$ cat src/rtl/eth_cfg_arb.sv
// Round-robin arbiter sharing the eth_cfg register channel between NUM_REQ requesters.
// One transaction in flight at a time, with completion routing and a watchdog timeout.
module eth_cfg_arb #(
  parameter int unsigned NUM_REQ        = 4,
  parameter int unsigned REG_ADDR_WIDTH = 32,
  parameter int unsigned REG_DATA_WIDTH = 32,
  parameter int unsigned TIMEOUT_CYC    = 1024
) (
  input  logic                              s_axi_aclk,
  input  logic                              s_axi_aresetn,
  input  logic [NUM_REQ-1:0]                req_wr_en,
  input  logic [NUM_REQ-1:0]                req_rd_en,
  input  logic [NUM_REQ*REG_ADDR_WIDTH-1:0] req_addr,
  input  logic [NUM_REQ*REG_DATA_WIDTH-1:0] req_wr_data,
  output logic [NUM_REQ-1:0]                req_ack,
  output logic [NUM_REQ-1:0]                req_done,
  output logic [1:0]                        req_resp,
  output logic [REG_DATA_WIDTH-1:0]         req_rd_data,
  input  logic                              cfg_busy,
  input  logic [1:0]                        cfg_resp,
  output logic                              cfg_wr_en,
  output logic [REG_ADDR_WIDTH-1:0]         cfg_wr_addr,
  output logic [REG_DATA_WIDTH-1:0]         cfg_wr_data,
  output logic                              cfg_rd_en,
  output logic [REG_ADDR_WIDTH-1:0]         cfg_rd_addr,
  input  logic                              cfg_rd_vld,
  input  logic [REG_DATA_WIDTH-1:0]         cfg_rd_data,
  output logic                              arb_busy,
  output logic [2:0]                        arb_gnt_idx,
  output logic [15:0]                       timeout_cnt
);

  typedef enum logic [2:0] {StIdle, StIssue, StWait, StDone, StDrain} state_e;

  state_e                    state_q, state_d;
  logic [2:0]                last_gnt_q, last_gnt_d;
  logic [2:0]                gnt_q, gnt_d;
  logic                      op_rd_q, op_rd_d;
  logic [31:0]               to_cnt_q, to_cnt_d;
  logic                      rd_got_q, rd_got_d;
  logic [REG_DATA_WIDTH-1:0] rd_buf_q, rd_buf_d;
  logic [NUM_REQ-1:0]        ack_q, ack_d, done_q, done_d;
  logic [1:0]                resp_q, resp_d;
  logic [REG_DATA_WIDTH-1:0] rdata_q, rdata_d;
  logic                      wr_en_q, wr_en_d, rd_en_q, rd_en_d;
  logic [REG_ADDR_WIDTH-1:0] wr_addr_q, wr_addr_d, rd_addr_q, rd_addr_d;
  logic [REG_DATA_WIDTH-1:0] wr_data_q, wr_data_d;
  logic                      busy_q, busy_d;
  logic [15:0]               to_tot_q, to_tot_d;

  // Requests padded to 8 bits so a 3-bit index always fits exactly.
  logic [7:0]         req_any8, req_wr8;
  logic [2:0]         arb_idx, win;
  logic               win_vld;
  logic [NUM_REQ-1:0] win_oh, gnt_oh;

  always_comb begin
    req_any8 = '0;
    req_wr8  = '0;
    req_any8[NUM_REQ-1:0] = req_wr_en | req_rd_en;
    req_wr8[NUM_REQ-1:0]  = req_wr_en;
    arb_idx = '0;
    win     = '0;
    win_vld = 1'b0;
    for (int unsigned k = 0; k < NUM_REQ; k++) begin
      arb_idx = 3'((32'(last_gnt_q) + 32'd1 + k) % NUM_REQ);
      if (!win_vld && req_any8[arb_idx]) begin
        win_vld = 1'b1;
        win     = arb_idx;
      end
    end
  end

  assign win_oh = NUM_REQ'(1) << win;
  assign gnt_oh = NUM_REQ'(1) << gnt_q;

  always_comb begin
    state_d    = state_q;
    last_gnt_d = last_gnt_q;
    gnt_d      = gnt_q;
    op_rd_d    = op_rd_q;
    to_cnt_d   = to_cnt_q;
    rd_got_d   = rd_got_q;
    rd_buf_d   = rd_buf_q;
    ack_d      = '0;
    done_d     = '0;
    resp_d     = resp_q;
    rdata_d    = rdata_q;
    wr_en_d    = 1'b0;
    rd_en_d    = 1'b0;
    wr_addr_d  = wr_addr_q;
    wr_data_d  = wr_data_q;
    rd_addr_d  = rd_addr_q;
    to_tot_d   = to_tot_q;
    unique case (state_q)
      StIdle: begin
        if (win_vld) begin
          state_d = StIssue;
          ack_d   = win_oh;
          gnt_d   = win;
          // A write wins over a simultaneous read from the same requester.
          op_rd_d = !req_wr8[win];
          if (req_wr8[win]) begin
            wr_en_d   = 1'b1;
            wr_addr_d = req_addr[32'(win)*REG_ADDR_WIDTH +: REG_ADDR_WIDTH];
            wr_data_d = req_wr_data[32'(win)*REG_DATA_WIDTH +: REG_DATA_WIDTH];
          end else begin
            rd_en_d   = 1'b1;
            rd_addr_d = req_addr[32'(win)*REG_ADDR_WIDTH +: REG_ADDR_WIDTH];
          end
        end
      end
      StIssue: begin
        state_d    = StWait;
        last_gnt_d = gnt_q;
        to_cnt_d   = '0;
        rd_got_d   = 1'b0;
      end
      StWait: begin
        if (to_cnt_q != '1) to_cnt_d = to_cnt_q + 32'd1;
        if (cfg_rd_vld) begin
          rd_got_d = 1'b1;
          rd_buf_d = cfg_rd_data;
        end
        // to_cnt_q == 0 marks the first WAIT cycle, before eth_cfg has raised busy.
        if (to_cnt_q != '0) begin
          if (!cfg_busy) begin
            state_d = StDone;
            done_d  = gnt_oh;
            resp_d  = cfg_resp;
            if (op_rd_q) begin
              if (cfg_rd_vld) begin
                rdata_d = cfg_rd_data;
              end else if (rd_got_q) begin
                rdata_d = rd_buf_q;
              end else begin
                rdata_d = '0;
                resp_d  = 2'b10;
              end
            end
          end else if ((TIMEOUT_CYC != 0) && (to_cnt_q + 32'd1 >= TIMEOUT_CYC)) begin
            state_d = StDrain;
            done_d  = gnt_oh;
            resp_d  = 2'b11;
            if (to_tot_q != 16'hFFFF) to_tot_d = to_tot_q + 16'd1;
          end
        end
      end
      StDone:  state_d = StIdle;
      StDrain: if (!cfg_busy) state_d = StIdle;
      default: state_d = StIdle;
    endcase
    busy_d = (state_d != StIdle);
  end

  always_ff @(posedge s_axi_aclk) begin
    if (!s_axi_aresetn) begin
      state_q    <= StIdle;
      last_gnt_q <= 3'(NUM_REQ - 1);
      gnt_q      <= '0;
      op_rd_q    <= 1'b0;
      to_cnt_q   <= '0;
      rd_got_q   <= 1'b0;
      rd_buf_q   <= '0;
      ack_q      <= '0;
      done_q     <= '0;
      resp_q     <= '0;
      rdata_q    <= '0;
      wr_en_q    <= 1'b0;
      rd_en_q    <= 1'b0;
      wr_addr_q  <= '0;
      wr_data_q  <= '0;
      rd_addr_q  <= '0;
      busy_q     <= 1'b0;
      to_tot_q   <= '0;
    end else begin
      state_q    <= state_d;
      last_gnt_q <= last_gnt_d;
      gnt_q      <= gnt_d;
      op_rd_q    <= op_rd_d;
      to_cnt_q   <= to_cnt_d;
      rd_got_q   <= rd_got_d;
      rd_buf_q   <= rd_buf_d;
      ack_q      <= ack_d;
      done_q     <= done_d;
      resp_q     <= resp_d;
      rdata_q    <= rdata_d;
      wr_en_q    <= wr_en_d;
      rd_en_q    <= rd_en_d;
      wr_addr_q  <= wr_addr_d;
      wr_data_q  <= wr_data_d;
      rd_addr_q  <= rd_addr_d;
      busy_q     <= busy_d;
      to_tot_q   <= to_tot_d;
    end
  end

  assign req_ack     = ack_q;
  assign req_done    = done_q;
  assign req_resp    = resp_q;
  assign req_rd_data = rdata_q;
  assign cfg_wr_en   = wr_en_q;
  assign cfg_wr_addr = wr_addr_q;
  assign cfg_wr_data = wr_data_q;
  assign cfg_rd_en   = rd_en_q;
  assign cfg_rd_addr = rd_addr_q;
  assign arb_busy    = busy_q;
  assign arb_gnt_idx = gnt_q;
  assign timeout_cnt = to_tot_q;

endmodule
$ cat config.mk
export PLATFORM = ihp-sg13g2
export DESIGN_NAME = eth_cfg_arb
export DESIGN_NICKNAME = d
export VERILOG_FILES = /design/src/rtl/eth_cfg_arb.sv
export SDC_FILE = /design/constraint.sdc
export NUM_CORES = 1
export LEC_CHECK = 0
export ABC_AREA = 1
export ABC_CLOCK_PERIOD_IN_PS = 6500
export BUFFER_PORTS_ARGS = -buffer_cell sg13g2_buf_4
export CAP_MARGIN = 15
export CORE_MARGIN = 25
export CORE_UTILIZATION = 45
export DETAILED_ROUTE_END_ITERATION = 12
export PLACE_DENSITY = 0.72
export SLEW_MARGIN = 20
export SYNTH_ARGS = -nofsm -noshare
export SYNTH_HDL_FRONTEND = slang
export SYNTH_SLANG_ARGS = --single-unit
$ cat constraint.sdc
create_clock -name s_axi_aclk -period 6.5 [get_ports s_axi_aclk]
set_input_delay 0.975 -clock s_axi_aclk [delete_from_list [all_inputs] [get_ports s_axi_aclk]]
set_output_delay 0.975 -clock s_axi_aclk [all_outputs]
set_load 0.02 [all_outputs]
==> reports/results.tsv, run 1 <==
stage	metric	value	unit
yosys	Synth top area share	49.0	%
clock_network	Gates resized, CTS repair	0	
timing	setup ws final	2.66	ns
clock_network	clock sink count	230	
finish	final net count	2649	
yosys	Post-Syn Instances	1580	
placement	placed insts	2307	
setup_path	crit path kind	in2reg	
setup_path	critical path fanouts, max	8	
global_route	largest net degree at the start of global routing	9	
drt	antenna-violating nets left	0	
clock_network	Root Buffer	buf_8	
yosys	Yosys warnings	1	
die	die outline width	276	um
die	IO Pins	462	
timing	fin. max-slew vios	0	
clock_network	CTS tree	done	
timing	max-fanout violation count	0	
setup_path	Crit-path slowest cell	buf_1	
setup_path	Crit path max-delay family	buffers and inverters	
yosys	compound-gate portion of the synthesized area	25.0	%
placement	hpwl dp	58.9	mm
timing	Final setup violation count	0	
finish	Fillers	2525	
die	starting density of the core	45.8	%
yosys	largest family of logic cells by synthesized area	compound AO/OA/AOI/OAI gates	
clock_network	Clock Latency Late Sink	0.29	ns
clock_network	CTS clk-pin slew, worst paths	0.02	ns
yosys	number of distinct library cells after synthesis	31	
setup_path	Crit path required time	6.67	ns
die	Die ar.	76200	um2
clock_network	H-tree depth	3	
timing	fin crit period	3.84	ns
clock_network	postcts setup bufs	0	
placement	GPL Wtd Cong	0.638	
finish	synth-to-layout area growth	44.6	%
clock_network	clock buffer count from CTS	38	
setup_path	endpoint class of the critical path	flop	
setup_path	most used cell, CP	buf_1	
drt	drt via density	5.65	
power	PwrDens	163	nW/um2
timing	Final Skew	0.0102	ns
drt	Iter 0 DRT Violations	858	
finish	n_diodes	0	
global_route	total gr overflow	0	
setup_path	crit-path max cell delay	0.23	ns
timing	Max Fclk	261	MHz
drt	Post-route DRC	0	
timing	Fin Setup TNS	0	ns
timing	fin crit share	59.0	%
finish	area of the multi-input gates	9650	um2
finish	fin cells	2349	
finish	share of post-route cells with drive strength above 1	22.1	%
die	die height	276	um
power	leak pwr	1300	nW
yosys	mux contribution to synthesized area	2.53	%
yosys	Yosys reg bits	230	
yosys	dominant synthesized flop cell	dfrbpq_1	
drt	Via Count	13300	
hold_path	Hold Crit Class	reg2reg	
die	Well Taps	0	
power	VDD IR max	0.00501	V
placement	worst slack, placed	2.40	ns
yosys	main area contributors after synthesis	dfrbpq_1, a21oi_1, o21ai_1, inv_1, nand2_1	
setup_path	Startpoint Class	input port	
placement	port buffer count	460	
clock_network	clk buf depth	3	
global_route	Tot GR Track Use	11.6	%
timing	Worst slew margin	79.5	%
global_route	initial antenna violation count	0	
setup_path	number of cells on the worst reg-to-reg path	24	
finish	Sequential Area	11300	um2
yosys	XOR/XNOR Fraction of Synth Area	1.45	%
yosys	Avg Synthesized Cell Area	14.5	um2
global_route	vias in the first global route	13800	
setup_path	stages on the worst setup path	25	
timing	RSZ-0062 raised after global routing	false	
global_route	first-pass GRT wire length	101	mm
drt	drt pass-1 iters	5	
die	row count	59	
setup_path	WP buf/inv	13	
yosys	Post-Syn Area	23000	um2
timing	Hold Slack	0.284	ns
timing	Least-Margin Pin Slew	0.513	ns
hold_path	hold depth	2	
clock_network	Hold Buf Count CTS	0	
die	Core ar.	50200	um2
yosys	Simple-Gate Fraction of Synth Area	13.0	%
job	Max-Cap Viols	0	
yosys	Seq/Total Area, Yosys	49.0	%
drt	post-DR wirelength/cell	29.4	um
yosys	top cell type by total area after synthesis	dfrbpq_1	
drt	drt total wl	69.0	mm
timing	Fin. Hold Viols	0	
setup_path	CP arrival	4.00	ns
run_status	status	finished, final reports clean	
state kept, by name (all words and copies together) (netlist names), 2 cells and up:
name and cells:
cfg_wr_addr 32, req_ack 4, to_cnt_q 32, rd_buf_q 32, state_q 3, cfg_wr_data 32
req_resp 2, arb_gnt_idx 2, cfg_rd_addr 32, last_gnt_q 2, req_rd_data 32, timeout_cnt 16
req_done 4
worst register-to-register path, stage delays in order (launching register included):
cell and delay [ns]:
dfrbpq_1 0.18, buf_1 0.16, nand2_1 0.08, o21ai_1 0.06
nor2_1 0.08, a21oi_1 0.12, inv_1 0.07, nor3_1 0.13
a21oi_1 0.06, nand2_1 0.04, nand2_1 0.13, inv_1 0.16
buf_1 0.23, buf_1 0.16, buf_1 0.16, buf_1 0.16
buf_1 0.16, buf_1 0.18, buf_1 0.19, buf_1 0.19
buf_1 0.18, a21oi_1 0.09, o21ai_1 0.05, nand2_1 0.10
a21oi_1 0.09
per-layer routing:
metal / global-route usage (%) / routed length, um
Metal2: 28.7 / 36100
Metal3: 18.8 / 30700
Metal4: 0.0505 / 2030
Metal5: 0.0585 / 145
path summary, 6_finish.rpt:
path / startpoint / to / slack [ns]
max reg2reg: last_gnt_q[0]$_SDFFE_PN1P_ / cfg_rd_addr[21]$_SDFFE_PN0P_ / 3.16
min reg2reg: rd_buf_q[13]$_SDFFE_PN0P_ / rd_buf_q[13]$_SDFFE_PN0P_ / 0.28
max: req_wr_en[2] / cfg_rd_addr[21]$_SDFFE_PN0P_ / 2.66
min: rd_buf_q[13]$_SDFFE_PN0P_ / rd_buf_q[13]$_SDFFE_PN0P_ / 0.28
power breakdown:
part	switching [W]	total, W	internal [W]
Clock	0.000425	0.00124	0.000816
Combinational	0.00104	0.00173	0.000683
Sequential	0.000122	0.00244	0.00232
area by class of cell:
type	instances	area share, %
Clock inverter	1	0.0218
Timing Repair Buffer	626	23.7
Tie cell	231	5.04
Multi-Input combinational cell	1019	29.0
Inverter	201	3.30
Sequential cell	230	33.9
Clock buffer	41	5.01
synth_stat cells, types with 11 or more instances:
cell      instances
nand3_1          21
nor2b_1          17
nand2_1         141
a22oi_1          74
o21ai_1         237
nor2_1           46
a21oi_1         303
nor3_2           11
nand2b_1         49
nand4_1          29
dfrbpq_1        230
buf_1           124
mux2_1           32
inv_1           200
nor3_1           11
xnor2_1          21
per-stage QoR:
stage / utilization (%) / power (W) / cell area, um2
floorplan: - / 0.00333 / 24700
global placement: 62.9 / 0.00414 / 31600
detailed placement: 62.9 / 0.00417 / 31600
CTS: 66.2 / 0.00542 / 33200
global route: 66.2 / 0.00565 / 33200
finish: 66.2 / 0.00541 / 33200
cell families (layout without fill, tap and decap cells):
logic type	Yosys count	after routing
other	2	231
flip-flops	230	230
multiplexers	32	32
buffers and inverters	329	869
AND/OR/NAND/NOR	346	346
AO/OA/AOI/OAI	618	618
XOR/XNOR	23	23
cells in the final DEF (no fill, tap or decap), drive strengths merged:
| cell type | count |
|---|---|
| a21o | 3 |
| a21oi | 304 |
| a22oi | 74 |
| and2 | 3 |
| and3 | 1 |
| buf | 667 |
| dfrbpq | 230 |
| inv | 202 |
| mux2 | 32 |
| nand2 | 143 |
| nand2b | 49 |
| nand3 | 21 |
| nand3b | 5 |
| nand4 | 29 |
| nor2 | 46 |
| nor2b | 18 |
| nor3 | 22 |
| nor4 | 9 |
| o21ai | 237 |
| tiehi | 230 |
| tielo | 1 |
| xnor2 | 21 |
| xor2 | 2 |
Power figures use the tool's default switching activity.
==> inputs of run 2 (changes only) <==
--- a/config.mk
+++ b/config.mk
@@ -6,13 +6,13 @@
 export NUM_CORES = 1
 export LEC_CHECK = 0
 export ABC_AREA = 1
-export ABC_CLOCK_PERIOD_IN_PS = 6500
+export ABC_CLOCK_PERIOD_IN_PS = 3370
 export BUFFER_PORTS_ARGS = -buffer_cell sg13g2_buf_4
 export CAP_MARGIN = 15
 export CORE_MARGIN = 25
 export CORE_UTILIZATION = 45
 export DETAILED_ROUTE_END_ITERATION = 12
-export PLACE_DENSITY = 0.72
+export PLACE_DENSITY = 0.75
 export SLEW_MARGIN = 20
 export SYNTH_ARGS = -nofsm -noshare
 export SYNTH_HDL_FRONTEND = slang
==> constraint.sdc (replaced) <==
create_clock -name s_axi_aclk -period 3.37 [get_ports s_axi_aclk]
set_input_delay 0.5055 -clock s_axi_aclk [delete_from_list [all_inputs] [get_ports s_axi_aclk]]
set_output_delay 0.5055 -clock s_axi_aclk [all_outputs]
set_load 0.02 [all_outputs]
==> reports/results.tsv, run 2 (same netlist as run 1, synthesis figures left out) <==
stage	metric	value	unit	change
die	die height	276	um	unchanged
setup_path	FF-to-FF setup slack	0.27	ns	-2.89 ns
drt	drt total wl	69.3	mm	+0.47%
job	Max-Cap Viols	0		unchanged
placement	GPL Wtd Cong	0.636		-0.19%
timing	max-fanout violation count	0		unchanged
drt	post-DR wirelength/cell	29.2	um	-0.42%
clock_network	H-tree depth	3		unchanged
global_route	initial antenna violation count	0		unchanged
timing	Fin. Hold Viols	0		unchanged
drt	Via Count	13400		+1.0%
timing	fin crit period	3.10	ns	
placement	port buffer count	460		unchanged
setup_path	Crit path required time	3.54	ns	-3.13 ns
setup_path	number of cells on the worst reg-to-reg path	20		-17%
drt	Iter 0 DRT Violations	757		-12%
die	die outline width	276	um	unchanged
setup_path	Cell Chain, Critical Path	nand3_1 -> nor3_2 -> nand4_1 -> nor3_2 -> nand4_1 -> nor3_2 -> nand4_1 -> nor3_2 -> nand4_1 -> nor3_2 -> nand4_1 -> nand2_1 -> nand2_1 -> nor2b_2 -> nand2_2 -> nand3_1 -> buf_4 -> buf_1 -> nand2b_1 -> nor2b_1		
timing	setup ws final	0.273	ns	-2.39 ns
global_route	total gr overflow	0		unchanged
power	Total Power	0.0105	W	+94%
clock_network	Root Buffer	buf_8		
clock_network	clk buf depth	3		unchanged
finish	final net count	2670		+0.79%
clock_network	clock buffer count from CTS	38		unchanged
drt	Post-route DRC	0		unchanged
setup_path	Startpoint Class	flop		
timing	fin. max-slew vios	0		unchanged
finish	synth-to-layout area growth	45.4	%	
timing	Final setup violation count	0		unchanged
finish	highest-count cells in the layout ignoring fill and taps	buf_4, a21oi_1, o21ai_1		
run_status	status	finished, final reports clean		
finish	most common cell after layout, fill and taps aside	buf_4		
hold_path	Worst Hold End	rd_buf_q[1]$_SDFFE_PN0P_		
placement	worst slack, placed	0.183	ns	-2.22 ns
clock_network	Gates resized, CTS repair	0		unchanged
setup_path	Crit-path slowest cell	nand4_1		
power	PwrDens	314	nW/um2	+93%
timing	Final Skew	0.00771	ns	-0.00250 ns
setup_path	critical path fanouts, max	8		unchanged
clock_network	Clock Latency Late Sink	0.29	ns	about the same
die	Well Taps	0		unchanged
global_route	Tot GR Track Use	11.7	%	+0.036 points
die	Die ar.	76200	um2	unchanged
die	row count	59		unchanged
clock_network	CTS tree	done		
drt	drt pass-1 iters	5		unchanged
timing	Max Fclk	323	MHz	
setup_path	reg2reg start	to_cnt_q[1]$_SDFFE_PN0P_		
drt	antenna-violating nets left	0		unchanged
die	Core ar.	50200	um2	unchanged
power	leak pwr	1290	nW	-0.80%
global_route	first-pass GRT wire length	102	mm	+0.23%
timing	Worst slew margin	85.5	%	+5.9 points
finish	n_diodes	0		unchanged
setup_path	endpoint class of the critical path	flop		
finish	share of post-route cells with drive strength above 1	22.1	%	+0.058 points
hold_path	worst hold start	rd_buf_q[1]$_SDFFE_PN0P_		
clock_network	clock sink count	230		unchanged
setup_path	crit-path max cell delay	0.23	ns	about the same
timing	fin crit share	91.9	%	
setup_path	CP arrival	3.27	ns	-0.73 ns
hold_path	hold depth	2		unchanged
placement	hpwl dp	59.7	mm	+1.3%
die	IO Pins	462		unchanged
setup_path	reg2reg end	timeout_cnt[4]$_SDFFE_PN0P_		
die	starting density of the core	45.8	%	unchanged
global_route	largest net degree at the start of global routing	9		unchanged
drt	drt via density	5.66		+0.15%
global_route	vias in the first global route	13700		-0.54%
clock_network	CTS clk-pin slew, worst paths	0.03	ns	about the same
hold_path	Hold Crit Class	reg2reg		
setup_path	crit path kind	reg2reg		
timing	Least-Margin Pin Slew	0.364	ns	-0.149 ns
power	VDD IR max	0.00647	V	+29%
-- run 2: worst max-delay path by stage --
stage | start | end | slack (ns)
2_1_floorplan | to_cnt_q[0]$_SDFFE_PN0P_ | timeout_cnt[2]$_SDFFE_PN0P_ | 0.88
3_3_place_gp | to_cnt_q[0]$_SDFFE_PN0P_ | timeout_cnt[0]$_SDFFE_PN0P_ | 0.40
3_5_place_dp | to_cnt_q[1]$_SDFFE_PN0P_ | timeout_cnt[0]$_SDFFE_PN0P_ | 0.18
4_1_cts | to_cnt_q[1]$_SDFFE_PN0P_ | timeout_cnt[0]$_SDFFE_PN0P_ | 0.15
5_1_grt | to_cnt_q[1]$_SDFFE_PN0P_ | timeout_cnt[5]$_SDFFE_PN0P_ | -0.007
6_report | to_cnt_q[1]$_SDFFE_PN0P_ | timeout_cnt[4]$_SDFFE_PN0P_ | 0.27
-- run 2: cell type report --
cell class	count	area, um2
clock inverters	1	7.26
fillers	2537	16800
inverters	201	1100
tie cells	231	1680
multi-input cells	1019	9650
repair buffers	647	8070
flip-flops and latches	230	11300
clock buffers	41	1660
-- run 2: power by group --
part           internal (W)  switching [W]  total, W
Sequential          0.00448       0.000236   0.00471
Clock               0.00157       0.000800   0.00237
Combinational       0.00134        0.00207   0.00342
-- run 2: critical path, delay by kind of cell, from the launching register on --
kind | cells | cell delay (ns)
AND/OR/NAND/NOR | 18 | 2.50
buffers and inverters | 2 | 0.27
flip-flops | 1 | 0.22
-- run 2: through the flow --
step | TNS, ns | cell area, um2 | util (%) | hold WS (ns) | std cells
2_1_floorplan | 0 | 24700 | - | 0.266 | 1809
3_3_place_gp | 0 | 31700 | 63.1 | 0.276 | 2320
3_5_place_dp | 0 | 31700 | 63.1 | 0.280 | 2320
4_1_cts | 0 | 33400 | 66.4 | 0.288 | 2362
5_1_grt | -0.00701 | 33400 | 66.6 | 0.300 | 2370
6_report | 0 | 33400 | 66.6 | 0.286 | 2370
-- run 2: layer usage --
layer	track usage (%)	vias to the layer above	routed length [um]
Metal3	18.9	411	30900
Metal2	28.5	6119	35500
Metal1	-	6892	-
Metal5	0	-	0
Metal4	0.281	0	2900
-- run 2: timing repair --
action | 4_1_cts | 5_1_grt
setup endpoints to repair | 0 | 14
hold buffers | 0 | 0
setup buffers | 0 | 8
==> inputs of run 3 (changes only) <==
--- a/config.mk
+++ b/config.mk
@@ -9,8 +9,8 @@
 export ABC_CLOCK_PERIOD_IN_PS = 3370
 export BUFFER_PORTS_ARGS = -buffer_cell sg13g2_buf_4
 export CAP_MARGIN = 15
-export CORE_MARGIN = 25
 export CORE_UTILIZATION = 45
+export CTS_CLUSTER_DIAMETER = 50
 export DETAILED_ROUTE_END_ITERATION = 12
 export PLACE_DENSITY = 0.75
 export SLEW_MARGIN = 20
==> reports/results.tsv, run 3 (same netlist as run 1, synthesis figures left out) <==
stage	metric	value	unit	change
power	Sw Share	28.8	%	-0.78 points
finish	n_diodes	0		unchanged
power	PwrDens	327	nW/um2	+3.9%
power	Pint	0.00792	W	+7.1%
drt	drt total wl	64.6	mm	-6.9%
clock_network	H-tree depth	3		unchanged
drt	drt pass-1 iters	5		unchanged
setup_path	Crit-path slowest cell	nand4_1		
hold_path	Hold Crit Class	reg2reg		
global_route	first-pass GRT wire length	97.1	mm	-4.5%
setup_path	critical path startpoint	to_cnt_q[0]$_SDFFE_PN0P_		
clock_network	CTS tree	done		
setup_path	Startpoint Class	flop		
power	Comb power frac	30.0	%	-2.5 points
setup_path	crit path to	timeout_cnt[3]$_SDFFE_PN0P_		
setup_path	crit-path max cell delay	0.23	ns	about the same
setup_path	Cell Chain, Critical Path	nand3_1 -> nor3_2 -> nand4_1 -> nor3_2 -> nand4_1 -> nor3_2 -> nand4_1 -> nor3_2 -> nand4_1 -> nor3_2 -> nand4_1 -> buf_1 -> nand2_1 -> nand2_1 -> nor2b_2 -> nand2_2 -> buf_1 -> buf_1 -> buf_1 -> nand4_1 -> nand2_1 -> nor2b_1		
finish	most common cell after layout, fill and taps aside	buf_4		
drt	drt via density	5.56		-1.8%
power	VDD IR max	0.00766	V	+18%
timing	Max Fclk	316	MHz	-2.2%
setup_path	reg2reg start	to_cnt_q[0]$_SDFFE_PN0P_		
global_route	Tot GR Track Use	12.3	%	+0.58 points
clock_network	Hold Buf Count CTS	0		unchanged
power	leak pwr	1290	nW	-0.64%
die	IO Pins	462		unchanged
die	Die ar.	68100	um2	-11%
setup_path	crit path kind	reg2reg		
timing	Fin. Hold Viols	0		unchanged
power	clock power share	27.6	%	+5.0 points
placement	GPL Wtd Cong	0.645		+1.3%
timing	Least-Margin Pin Slew	0.389	ns	+0.0243 ns
job	Max-Cap Viols	0		unchanged
finish	final instance area	34100	um2	+1.9%
setup_path	reg2reg end	timeout_cnt[3]$_SDFFE_PN0P_		
timing	Final setup violation count	0		unchanged
drt	Via Count	13300		-0.60%
clock_network	Root Buffer	buf_8		
setup_path	most used cell, CP	nand4_1		
setup_path	FF-to-FF setup slack	0.20	ns	-0.07 ns
setup_path	CP arrival	3.35	ns	+0.08 ns
run_status	status	finished, final reports clean		
setup_path	Crit path required time	3.55	ns	about the same
clock_network	CTS clk-pin slew, worst paths	0.02	ns	about the same
finish	highest-count cells in the layout ignoring fill and taps	buf_4, a21oi_1, o21ai_1		
timing	fin crit share	93.9	%	+2.1 points
clock_network	clock buffer count from CTS	47		+24%
power	part of the power in registers	42.4	%	-2.5 points
global_route	total gr overflow	0		unchanged
clock_network	clock sink count	230		unchanged
drt	Post-route DRC	0		unchanged
die	die outline width	261	um	-5.4%
timing	Worst slew margin	84.5	%	-0.97 points
placement	hpwl dp	54.4	mm	-8.9%
finish	synth-to-layout area growth	48.2	%	
die	starting density of the core	45.7	%	-0.097 points
setup_path	number of cells on the worst reg-to-reg path	22		+10%
drt	antenna-violating nets left	0		unchanged
die	die height	261	um	-5.4%
global_route	vias in the first global route	13600		-0.71%
drt	post-DR wirelength/cell	26.9	um	-8.0%
die	Well Taps	0		unchanged
global_route	largest net degree at the start of global routing	9		unchanged
drt	Iter 0 DRT Violations	745		-1.6%
placement	worst slack, placed	0.183	ns	-0.000646 ns
timing	Fin Setup TNS	0	ns	unchanged
setup_path	critical path fanouts, max	7		-1
setup_path	endpoint class of the critical path	flop		
global_route	initial antenna violation count	0		unchanged
finish	share of post-route cells with drive strength above 1	23.0	%	+0.93 points
timing	fin. max-slew vios	0		unchanged
die	row count	59		unchanged
placement	port buffer count	460		unchanged
clock_network	clk buf depth	3		unchanged
power	switching pwr	0.00321	W	+3.1%
timing	Hold Slack	0.286	ns	-0.000368 ns
finish	final net count	2674		+0.15%
placement	Post-DP Area	31600	um2	-0.21%
timing	max-fanout violation count	0		unchanged
timing	Final Skew	0.0102	ns	+0.00244 ns
timing	setup ws final	0.204	ns	-0.0693 ns
timing	fin crit period	3.17	ns	+0.0693 ns
die	Core ar.	50300	um2	+0.21%
clock_network	Clock Latency Late Sink	0.30	ns	about the same
## run 3: worst min-delay path by stage
stage	slack, ns	endpoint	start	cells after the start
6_report	0.29	rd_buf_q[27]$_SDFFE_PN0P_	rd_buf_q[27]$_SDFFE_PN0P_	2
5_1_grt	0.30	rd_buf_q[6]$_SDFFE_PN0P_	rd_buf_q[6]$_SDFFE_PN0P_	2
4_1_cts	0.29	rd_buf_q[24]$_SDFFE_PN0P_	rd_buf_q[24]$_SDFFE_PN0P_	2
3_5_place_dp	0.28	rd_buf_q[29]$_SDFFE_PN0P_	rd_buf_q[29]$_SDFFE_PN0P_	2
3_3_place_gp	0.28	rd_buf_q[13]$_SDFFE_PN0P_	rd_buf_q[13]$_SDFFE_PN0P_	2
2_1_floorplan	0.27	rd_buf_q[0]$_SDFFE_PN0P_	rd_buf_q[0]$_SDFFE_PN0P_	2
## run 3: stage by stage
| step | util [%] | power, W | cells |
|---|---|---|---|
| after global placement | 62.8 | 0.00798 | 2313 |
| final | 67.7 | 0.0111 | 2400 |
| after floorplan | - | 0.00643 | 1809 |
| after CTS | 67.6 | 0.0111 | 2390 |
| after detailed placement | 62.8 | 0.00805 | 2313 |
| after global routing | 67.7 | 0.0116 | 2400 |
## run 3: power groups by stage
| stage | sequential (W) | combinational [W] | clock [W] |
|---|---|---|---|
| floorplan | 0.00495 | 0.00147 | 0 |
| global placement | 0.00473 | 0.00325 | 0 |
| detailed placement | 0.00475 | 0.00330 | 0 |
| CTS | 0.00472 | 0.00332 | 0.00310 |
| global route | 0.00476 | 0.00364 | 0.00321 |
| finish | 0.00472 | 0.00334 | 0.00307 |
## run 3: final cells by class
type	count	area, um2
fillers	2457	16200
flip-flops and latches	230	11300
multi-input cells	1019	9650
repair buffers	642	8010
clock buffers	56	2210
tie cells	231	1680
inverters	201	1100
clock inverters	21	160
## run 3: metal layers
layer	vias to the layer above	track usage [%]	wire, um
Metal1	6923	-	-
Metal2	6062	30.3	33400
Metal3	354	19.5	28500
Metal4	2	0.361	2670
Metal5	-	0	4
## run 3: what timing repair did
action	4_1_cts	5_1_grt
setup buffers	0	10
gates resized for setup	0	0
setup endpoints to repair	0	18
## run 3: worst max-delay path: cells and delay by family, from the launching register on
kind | cells | cell delay [ns]
and+or+nand+nor | 18 | 2.29
DFF | 1 | 0.22
buffers and inverters | 4 | 0.54
